File: src/rtl/theta_mix.sv
// theta_mix: Keccak theta second half, one 25-bit slice written per cycle after a start handshake.
// Optional THETA_MIX_OUTREG_EN registers the write port and adds a FLUSH state.
module theta_mix #(
    parameter int SLICES = 64,
    parameter int AW     = 6
) (
    input  logic          clk,
    input  logic          rst,
    input  logic          start,
    output logic          ready,
    output logic [AW-1:0] par_addr,
    input  logic [4:0]    par_data,
    output logic [AW-1:0] st_addr,
    input  logic [24:0]   st_data,
    output logic          wr_en,
    output logic [AW-1:0] wr_addr,
    output logic [24:0]   wr_data
);

`ifdef THETA_MIX_OUTREG_EN
    typedef enum logic [2:0] {S_IDLE = 3'd0, S_WAIT = 3'd1, S_PRE = 3'd2, S_RUN = 3'd3,
                              S_FLUSH = 3'd4} state_t;
`else
    typedef enum logic [2:0] {S_IDLE = 3'd0, S_WAIT = 3'd1, S_PRE = 3'd2, S_RUN = 3'd3} state_t;
`endif

    localparam logic [AW-1:0] LAST = AW'(SLICES - 1);

    state_t          state, state_nxt;
    logic [AW-1:0]   cnt;
    logic [4:0]      prev;
    logic [4:0]      d;
    logic            wr_en_c;
    logic [AW-1:0]   wr_addr_c;
    logic [24:0]     wr_data_c;

    always_ff @(posedge clk or posedge rst) begin
        if (rst) begin
            state <= S_IDLE;
            cnt   <= '0;
            prev  <= '0;
        end else begin
            state <= state_nxt;
            if (state == S_PRE) begin
                prev <= par_data;
                cnt  <= '0;
            end else if (state == S_RUN) begin
                prev <= par_data;
                cnt  <= cnt + 1'b1;
            end
        end
    end

    // D[x] = C[x-1][z] ^ C[x+1][z-1]; prev carries C[.][z-1]
    always_comb begin
        d = '0;
        for (int x = 0; x < 5; x++)
            d[x] = par_data[(x + 4) % 5] ^ prev[(x + 1) % 5];
    end

    always_comb begin
        state_nxt = state;
        ready     = 1'b0;
        par_addr  = '0;
        st_addr   = '0;
        wr_en_c   = 1'b0;
        wr_addr_c = '0;
        wr_data_c = '0;
        case (state)
            S_IDLE: begin
                ready = 1'b1;
                if (start) state_nxt = S_WAIT;
            end
            S_WAIT: begin
                if (!start) state_nxt = S_PRE;
            end
            S_PRE: begin
                par_addr  = LAST;
                state_nxt = S_RUN;
            end
            S_RUN: begin
                par_addr  = cnt;
                st_addr   = cnt;
                wr_en_c   = 1'b1;
                wr_addr_c = cnt;
                wr_data_c = st_data ^ {5{d}};
                if (cnt == LAST) begin
`ifdef THETA_MIX_OUTREG_EN
                    state_nxt = S_FLUSH;
`else
                    state_nxt = S_IDLE;
`endif
                end
            end
`ifdef THETA_MIX_OUTREG_EN
            S_FLUSH: state_nxt = S_IDLE;
`endif
            default: state_nxt = S_IDLE;
        endcase
    end

`ifdef THETA_MIX_OUTREG_EN
    always_ff @(posedge clk or posedge rst) begin
        if (rst) begin
            wr_en   <= 1'b0;
            wr_addr <= '0;
            wr_data <= '0;
        end else begin
            wr_en   <= wr_en_c;
            wr_addr <= wr_addr_c;
            wr_data <= wr_data_c;
        end
    end
`else
    assign wr_en   = wr_en_c;
    assign wr_addr = wr_addr_c;
    assign wr_data = wr_data_c;
`endif

endmodule

File: config.mk
export PLATFORM = ihp-sg13g2
export DESIGN_NAME = theta_mix
export DESIGN_NICKNAME = d
export VERILOG_FILES = /design/src/rtl/theta_mix.sv
export SDC_FILE = /design/constraint.sdc
export NUM_CORES = 1
export LEC_CHECK = 0
export BUFFER_PORTS_ARGS = -buffer_cell sg13g2_buf_1
export CAP_MARGIN = 0
export CORE_UTILIZATION = 41
export DETAILED_ROUTE_END_ITERATION = 10
export GPL_TIMING_DRIVEN = 0
export PLACE_DENSITY = 0.75
export SETUP_SLACK_MARGIN = 0.05
export SLEW_MARGIN = 20
export SYNTH_ARGS = -nofsm -noshare
export SYNTH_HDL_FRONTEND = slang
export SYNTH_SLANG_ARGS = --single-unit
export TNS_END_PERCENT = 1
File: constraint.sdc
create_clock -name clk -period 0.9 [get_ports clk]
set_clock_uncertainty 0.15 [all_clocks]
set_input_delay 0.09 -clock clk [delete_from_list [all_inputs] [get_ports clk]]
set_output_delay 0.09 -clock clk [all_outputs]
set_load 0.005 [all_outputs]
==> flow_metrics.env, run 1 <==
export IMPL_grt_pass1_wl_mm=8.56
export IMPL_wl_mm=5.66
export IMPL_slowest_delay_ns=0.20
export IMPL_final_antenna_net_count=0
export IMPL_grt_pass1_vias=1237
export IMPL_grt_use_total_pct=7.13
export IMPL_drc=0
export IMPL_die_w_um=104
export IMPL_drv_fanout=0
export IMPL_startpoint_type="flip-flop"
export IMPL_r2r_start="cnt[2]"
export IMPL_cp_data_arrival_time_ns=0.90
export IMPL_ys_seq_area_share_pct=32.6
export IMPL_ys_ff_latch=13
export IMPL_syn2layout_area_growth_pct=62.0
export IMPL_clk_latency_ns=0.18
export IMPL_layout_common_cells="buf_1, buf_2, nor2_1"
export IMPL_fp_dieH_um=104
export IMPL_root_buffer="buf_2"
export IMPL_cts_tree="done"
export IMPL_worst_slack_ns=-0.237
export IMPL_slew_limit_headroom_pct=90.9
export IMPL_hp_class="in -> async"
export IMPL_clock_sinks=13
export IMPL_rsz0062_at_grt="yes"
export IMPL_power_density_mw_per_mm2=797
export IMPL_wire_per_inst_um=22.9
export IMPL_clk_pin_slew_worst_paths_ns=0.07
export IMPL_ir_worst_vdd_uv=5680
export IMPL_place_congestion=0.534
export IMPL_r2r_end="state[0]"
export IMPL_cpMaxStageDelayCell="dfrbpq_2"
export IMPL_taps=0
export IMPL_die_area_mm2=0.0108
export IMPL_vias_per_cell=4.98
export IMPL_start_util_pct=44.3
export IMPL_crit_path_end_kind="output port"
export IMPL_dpl_cell_area_mm2=0.00257
export IMPL_failed_checks="negative setup slack"
export IMPL_tightest_slew_ns=0.229
export IMPL_crit_top_cell="buf_8"
export IMPL_stdcell_count=247
export IMPL_hpwl_mm=4.31
export IMPL_drtIter0Drc=69
export IMPL_core_area_mm2=0.00441
export IMPL_ios=78
export IMPL_layout_cells_most_common="buf_1"
export IMPL_required_ns=0.66
export IMPL_crit_chain="buf_8 -> nand2_2 -> buf_8 -> buf_16 -> nor2_2 -> buf_1 -> buf_2"
export IMPL_path_max_fanout=8
export IMPL_io_buffers=77
export IMPL_finalMaxSlewViolations=0
export IMPL_nets=281
export IMPL_finalHoldViolations=0
export IMPL_crit_type="reg -> out"
export IMPL_period_needed_ns=1.14
export IMPL_finalSetupViolCount=54
export IMPL_antenna_found_initial=0
export IMPL_drive_gt1_share_pct=27.1
export IMPL_timing_fmax_mhz=880
export IMPL_synth_cells=141
export IMPL_drtPass1Iterations=4
export IMPL_rows=17
export IMPL_grt_max_degree=9
export IMPL_syn_area_mm2=0.00195
export IMPL_yosys_warnings=1
export IMPL_postLayoutCellArea_mm2=0.00317
export IMPL_htree_levels=1
export IMPL_syn_avg_cell_area_um2=13.9
export IMPL_cts_path_max_buffers=2
export IMPL_finalCritPeriodShare_pct=126
export IMPL_rr_worst_depth=3
export IMPL_syn_num_nets=174
export IMPL_diodes=0
export IMPL_status="finished, violations left"
export IMPL_dp_cells=226
export IMPL_cts_inserted_buffers=3
export IMPL_ff2ff_setup_slack_ns=-0.10
export IMPL_dr_total_vias=1229
export IMPL_synth_cell_type_count=25
export IMPL_maxCapViolCount=0
export IMPL_gr_total_overflow=0
export IMPL_p_leak_nw=107
==> worst max-delay path by stage <==
stage | from | end | slack (ns) | cells after the start
finish | state[1] | wr_addr[3] | -0.24 | 7
global route | state[1] | wr_addr[3] | -0.31 | 7
CTS | state[1] | wr_addr[0] | -0.24 | 7
detailed placement | state[0] | wr_addr[4] | -0.24 | 6
global placement | state[0] | wr_addr[5] | -0.1 | 5
floorplan | cnt[2] | cnt[5] | 0.04 | 3
==> state kept, by name, indices dropped and copies added (netlist names) <==
register  cells
state         2
prev          5
cnt           6
==> per-layer routing <==
layer | GRT usage, % | wire length, um
Metal5 | 0 | 0
Metal4 | 0 | 125
Metal3 | 11.9 | 2890
Metal2 | 17.3 | 2650
==> synthesized netlist by cell type, drive strengths merged <==
master	n	share of area, %
a21oi	6	2.8
nand2	6	2.4
buf	13	5.8
mux2	6	5.8
nand2b	1	0.46
nor2b	2	0.93
and2	3	1.4
dfrbpq	13	33
nand3b	2	1.3
xor2	25	19
a21o	2	1.3
o21ai	4	1.9
nand4	4	2.2
and3	2	1.3
xnor2	5	3.7
nor2	33	12
and4	1	0.74
nand3	4	1.9
inv	9	2.6
==> cell type report <==
| cell class | count | area (um2) |
|---|---|---|
| fill | 212 | 1240 |
| multi-input combinational | 106 | 1200 |
| timing repair buffer | 102 | 1060 |
| sequential | 13 | 648 |
| buffer | 13 | 165 |
| inverter | 9 | 59.9 |
| clock buffer | 3 | 27.2 |
| clock inverter | 1 | 5.44 |
==> per-stage QoR <==
step           power (W)  TNS (ns)  utilization, %  setup WS [ns]  hold WS, ns
2_1_floorplan    0.00162         0               -         0.0449       0.0692
3_3_place_gp     0.00204     -1.95            57.1        -0.0982        0.161
5_1_grt          0.00270    -12.56            71.8         -0.314        0.134
3_5_place_dp     0.00206     -6.04            58.4         -0.243        0.164
4_1_cts          0.00246     -8.94            68.2         -0.242        0.122
6_report         0.00252     -9.03            71.8         -0.237        0.119
==> critical path, delay by kind of cell (launching register included) <==
family        cells  cell delay (ns)
buf+inv           5             0.39
simple gates      2             0.13
flops             1             0.20
==> what timing repair did <==
item	CTS	global route
pin swaps	12	6
endpoints found under the hold margin	6	0
setup buffers	9	2
gates resized for setup	43	22
setup endpoints to repair	58	58
hold buffers	6	0
==> power by group <==
group          internal (W)  switching [W]
Clock             0.0000704       0.000118
Combinational      0.000713       0.000557
Sequential         0.000955       0.000108
==> logic make-up (layout without fill, tap and decap cells) <==
family                    after synthesis  after routing  synth area share (%)
muxes                                   6              6                  5.85
xor gates and xnor gates               30             30                  22.3
DFF                                    13             13                  32.6
buffers and inverters                  22            128                  8.45
and+or+nand+nor                        58             58                  24.9
AOI/OAI and AO/OA                      12             12                  5.94
(Power assumes the default switching activity.)
==> inputs of run 2 (changes only) <==
--- a/config.mk
+++ b/config.mk
@@ -8,6 +8,7 @@
 export BUFFER_PORTS_ARGS = -buffer_cell sg13g2_buf_1
 export CAP_MARGIN = 0
 export CORE_UTILIZATION = 41
+export CTS_BUF_LIST = sg13g2_buf_8
 export DETAILED_ROUTE_END_ITERATION = 10
 export GPL_TIMING_DRIVEN = 0
 export PLACE_DENSITY = 0.75
==> run 2 against run 1 <==
The run still ends with negative setup slack unresolved. Critical endpoint is now wr_addr[2]. Combinational power down 5%. Count of clock-buffer cells in the layout unchanged. Design area down 5.3%. Routed wire length down 4.6%. Largest power group unchanged. Global-route usage down 0.20 points.
==> flow_metrics.env, run 2 (synthesized netlist as in run 1, its figures left out) <==
export IMPL_htree_levels=1
export IMPL_tightest_slew_ns=0.224
export IMPL_nets=274
export IMPL_largest_reg_flops=6
export IMPL_clk_pin_slew_worst_paths_ns=0.03
export IMPL_layout_common_cells="buf_1, nor2_1, xor2_1, buf_2, buf_8"
export IMPL_clk_latency_ns=0.13
export IMPL_vias_per_cell=4.87
export IMPL_use_metal4_pct=0
export IMPL_timing_fmax_mhz=931
export IMPL_place_congestion=0.534
export IMPL_drv_fanout=0
export IMPL_layout_cells_most_common="buf_1"
export IMPL_grt_max_degree=9
export IMPL_dp_slack_ns=-0.243
export IMPL_combinationalPowerShare_pct=45.3
export IMPL_finalSetupViolCount=52
export IMPL_period_needed_ns=1.07
export IMPL_hold_start="par_data[3]"
export IMPL_grt_use_total_pct=6.93
export IMPL_failed_checks="negative setup slack"
export IMPL_drtIter0Drc=52
export IMPL_worst_slack_ns=-0.174
export IMPL_final_util_pct=68.0
export IMPL_hold_end="prev[3]"
export IMPL_die_area_mm2=0.0108
export IMPL_startpoint_type="flip-flop"
export IMPL_hp_class="in -> reg"
export IMPL_r2r_end="cnt[2]"
export IMPL_path_max_fanout=8
export IMPL_grt_pass1_vias=1204
export IMPL_cpMaxStageDelayCell="dfrbpq_2"
export IMPL_fp_dieH_um=104
export IMPL_clock_sinks=13
export IMPL_pwr_share_clk_pct=14.5
export IMPL_slowest_delay_ns=0.18
export IMPL_crit_path_end_kind="output port"
export IMPL_finalCritPeriodShare_pct=119
export IMPL_ff2ff_setup_slack_ns=-0.11
export IMPL_finalMaxSlewViolations=0
export IMPL_core_area_mm2=0.00441
export IMPL_grt_pass1_wl_mm=8.27
export IMPL_io_buffers=77
export IMPL_crit_top_cell="buf_8"
export IMPL_power_density_mw_per_mm2=888
export IMPL_diodes=0
export IMPL_taps=0
export IMPL_cts_tree="done"
export IMPL_finalPower_w=0.00266
export IMPL_wl_mm=5.40
export IMPL_dr_total_vias=1169
export IMPL_final_antenna_net_count=0
export IMPL_rr_worst_depth=6
export IMPL_rsz0062_at_grt="yes"
export IMPL_busiest_layer="Metal2"
export IMPL_grt_use_metal3_pct=11.5
export IMPL_postLayoutCellArea_mm2=0.00300
export IMPL_reg_top3="cnt x6, prev x5, state x2"
export IMPL_ir_worst_vdd_uv=16200
export IMPL_crit_family="buffers and inverters"
export IMPL_finalHoldViolations=0
export IMPL_rows=17
export IMPL_drtPass1Iterations=4
export IMPL_cp_data_arrival_time_ns=0.83
export IMPL_cts_path_max_buffers=2
export IMPL_p_sw_share_pct=29.5
export IMPL_hpwl_mm=4.31
export IMPL_holdPathStages=2
export IMPL_drive_gt1_share_pct=25.8
export IMPL_r2r_start="state[1]"
export IMPL_regMostFlops="cnt"
export IMPL_start_util_pct=44.3
export IMPL_antenna_found_initial=0
export IMPL_gr_total_overflow=0
export IMPL_cts_inserted_buffers=3
export IMPL_drc=0
export IMPL_seq_power_share_pct=40.3
export IMPL_use_metal2_pct=16.9
export IMPL_syn2layout_area_growth_pct=53.5
export IMPL_power_internal_w=0.00188
export IMPL_path_buf_inv=5
export IMPL_wire_per_inst_um=22.5
export IMPL_dpl_cell_area_mm2=0.00257
export IMPL_required_ns=0.66
export IMPL_root_buffer="buf_8"
export IMPL_status="finished, violations left"
export IMPL_crit_chain="buf_8 -> nand2_2 -> buf_8 -> buf_16 -> nor2_2 -> buf_1 -> buf_2"
export IMPL_die_w_um=104
export IMPL_p_leak_nw=112
export IMPL_maxCapViolCount=0
export IMPL_crit_type="reg -> out"
export IMPL_p_switching_w=0.000786
export IMPL_ios=78
export IMPL_slew_limit_headroom_pct=91.0
-- run 2: metal layers --
| metal | vias to the layer above | routed length (um) |
|---|---|---|
| Metal5 | - | 0 |
| Metal3 | 15 | 2730 |
| Metal2 | 498 | 2600 |
| Metal4 | 0 | 60 |
| Metal1 | 656 | - |
-- run 2: stage by stage --
stage | setup TNS (ns) | std cells | hold WS [ns]
final | -6.04 | 240 | 0.0319
after global routing | -9.01 | 240 | 0.0414
after CTS | -6.04 | 239 | 0.0326
after detailed placement | -6.04 | 226 | 0.164
after global placement | -1.95 | 218 | 0.161
after floorplan | 0 | 141 | 0.0692
-- run 2: worst register-to-register path: stages (launching register included) --
cell	delay, ns
dfrbpq_2	0.18
buf_8	0.07
buf_1	0.09
buf_2	0.10
nor2b_2	0.10
mux2_1	0.10
a21o_1	0.10
-- run 2: worst max-delay path by stage --
stage,startpoint,depth (start not counted),slack [ns],endpoint
finish,state[1],7,-0.17,wr_addr[2]
global route,state[0],6,-0.24,wr_addr[2]
CTS,state[1],7,-0.18,wr_addr[3]
detailed placement,state[0],6,-0.24,wr_addr[4]
global placement,state[0],5,-0.1,wr_addr[5]
floorplan,cnt[2],3,0.04,cnt[5]
-- run 2: cell type report --
class                   count  area (um2)
repair buffers             95         873
flip-flops and latches     13         650
plain buffers              13         163
inverters                   9        54.4
clock buffers               3        70.8
multi-input cells         106        1180
fillers                   229        1410
clock inverters             1        5.44
-- run 2: repair_timing --
action,CTS,global route
setup buffers,9,1
resized for setup,41,16
hold buffers,0,0
endpoints found under the setup margin,57,58
pin swaps,15,3
-- run 2: power by group through the flow --
stage | registers (W) | clock network, W | logic [W]
5_1_grt | 0.00109 | 0.000410 | 0.00134
4_1_cts | 0.00106 | 0.000389 | 0.00118
6_report | 0.00107 | 0.000385 | 0.00121
2_1_floorplan | 0.00103 | 0 | 0.000592
3_5_place_dp | 0.00105 | 0 | 0.00101
3_3_place_gp | 0.00105 | 0 | 0.000984
==> inputs of run 3 (changes only) <==
==> constraint.sdc (replaced) <==
create_clock -name clk -period 0.9 [get_ports clk]
set_clock_uncertainty 0.15 [all_clocks]
set_input_delay 0.045 -clock clk [delete_from_list [all_inputs] [get_ports clk]]
set_output_delay 0.045 -clock clk [all_outputs]
set_load 0.005 [all_outputs]
==> run 3 against run 2 <==
The flow still finishes with violations (negative setup slack). Sequential power about the same. Cell count up 3.8%. Count of clock-buffer cells in the layout unchanged. Fmax up 2.8%. Routed wire length up 1.9%.
==> flow_metrics.env, run 3 (synthesized netlist as in run 1, its figures left out) <==
export IMPL_status="finished, violations left"
export IMPL_failed_checks="negative setup slack"
export IMPL_rows=17
export IMPL_antenna_found_initial=0
export IMPL_core_area_mm2=0.00441
export IMPL_wire_per_inst_um=22.1
export IMPL_hpwl_mm=4.37
export IMPL_hold_end="prev[0]"
export IMPL_ff2ff_setup_slack_ns=-0.10
export IMPL_crit_path_end_kind="output port"
export IMPL_taps=0
export IMPL_clk_pin_slew_worst_paths_ns=0.03
export IMPL_reg_top3="cnt x6, prev x5, state x2"
export IMPL_regMostFlops="cnt"
export IMPL_nets=283
export IMPL_grt_use_total_pct=6.97
export IMPL_layout_common_cells="buf_1, buf_2, nor2_1"
export IMPL_finalSetupViolCount=54
export IMPL_drtPass1Iterations=4
export IMPL_crit_chain="buf_8 -> nand2_2 -> buf_8 -> buf_16 -> nor2_2 -> buf_1 -> buf_2"
export IMPL_power_density_mw_per_mm2=884
export IMPL_required_ns=0.70
export IMPL_startpoint_type="flip-flop"
export IMPL_critical_path_depth=7
export IMPL_ir_worst_vdd_uv=6870
export IMPL_finalCritPeriodShare_pct=116
export IMPL_path_buf_inv=5
export IMPL_cts_inserted_buffers=3
export IMPL_gr_total_overflow=0
export IMPL_timing_fmax_mhz=958
export IMPL_syn2layout_area_growth_pct=56.6
export IMPL_grt_pass1_wl_mm=8.23
export IMPL_grt_pass1_vias=1185
export IMPL_cp_data_arrival_time_ns=0.85
export IMPL_drive_gt1_share_pct=26.1
export IMPL_die_w_um=104
export IMPL_r2r_end="cnt[2]"
export IMPL_cts_path_max_buffers=2
export IMPL_drc=0
export IMPL_diodes=0
export IMPL_cpMaxStageDelayCell="dfrbpq_1"
export IMPL_num_fill_cells=244
export IMPL_finalMaxSlewViolations=0
export IMPL_period_needed_ns=1.04
export IMPL_largest_reg_flops=6
export IMPL_rsz0062_at_grt="yes"
export IMPL_dp_cells=226
export IMPL_wl_mm=5.50
export IMPL_place_congestion=0.541
export IMPL_stdcell_count=249
export IMPL_tightest_slew_ns=0.225
export IMPL_die_area_mm2=0.0108
export IMPL_fin_hold_ws_ns=0.00642
export IMPL_path_max_fanout=8
export IMPL_hold_start="par_data[0]"
export IMPL_drtIter0Drc=23
export IMPL_vias_per_cell=4.74
export IMPL_layout_cells_most_common="buf_1"
export IMPL_hp_class="in -> reg"
export IMPL_fp_dieH_um=104
export IMPL_dr_total_vias=1181
export IMPL_drv_fanout=0
export IMPL_rr_worst_depth=6
export IMPL_io_buffers=77
export IMPL_slowest_delay_ns=0.18
export IMPL_crit_type="reg -> out"
export IMPL_htree_levels=1
export IMPL_crit_family="buffers and inverters"
export IMPL_grt_max_degree=9
export IMPL_clk_latency_ns=0.13
export IMPL_worstSetupStartpoint="state[1]"
export IMPL_cts_tree="done"
export IMPL_r2r_start="state[1]"
export IMPL_p_leak_nw=104
export IMPL_crit_top_cell="buf_8"
export IMPL_final_util_pct=69.4
export IMPL_maxCapViolCount=0
export IMPL_final_antenna_net_count=0
export IMPL_root_buffer="buf_8"
export IMPL_holdPathStages=2
export IMPL_ios=78
export IMPL_clock_sinks=13
export IMPL_slew_limit_headroom_pct=91.0
export IMPL_worst_slack_ns=-0.144
export IMPL_start_util_pct=44.3
export IMPL_finalHoldViolations=0
==> run 3: changes by cell type in the layout (fill, tap and decap cells not counted), sizes merged <==
| cell | change |
|---|---|
| dlygate4sd3 | +3 |
| buf | +6 |
==> run 3: worst max path at each step <==
stage                            end  slack, ns
after global placement    wr_addr[5]      -0.13
final                     wr_addr[3]      -0.14
after floorplan             state[1]       0.05
after CTS                 wr_addr[3]      -0.14
after detailed placement  wr_addr[3]      -0.20
after global routing      wr_addr[0]      -0.21
==> run 3: metal layers <==
layer   track usage, %  wire length [um]  up-vias
Metal5               0                 0        -
Metal3            11.4              2740        8
Metal2            17.2              2730      498
Metal1               -                 -      675
Metal4               0                24        0
==> run 3: what timing repair did <==
item	CTS	global route
gates cloned	0	0
gates resized for setup	42	16
hold endpoints to repair	3	0
pin swaps	13	3
endpoints found under the setup margin	54	56
setup buffers	11	5
hold buffers	3	0
==> run 3: through the flow <==
stage / setup WS [ns] / power, W / TNS (ns) / area (um2)
detailed placement: -0.202 / 0.00207 / -3.60 / 2570
finish: -0.144 / 0.00271 / -4.89 / 3060
floorplan: 0.0539 / 0.00162 / 0 / 1960
global placement: -0.130 / 0.00204 / -1.02 / 2520
CTS: -0.140 / 0.00265 / -4.12 / 2980
global route: -0.206 / 0.00287 / -7.86 / 3060
==> run 3: where the power goes <==
group,switching [W],internal [W]
Clock,0.000142,0.000249
Combinational,0.000552,0.000695
Sequential,0.000104,0.000964
==> run 3: cell type report <==
type                    instances  area, um2  area share, %
plain buffers                  13        145           4.74
clock buffers                   3       70.8           2.31
clock inverters                 1       5.44          0.178
inverters                       9       54.4           1.78
multi-input cells             106       1190           38.9
flip-flops and latches         13        648           21.2
repair buffers                104        945           30.9
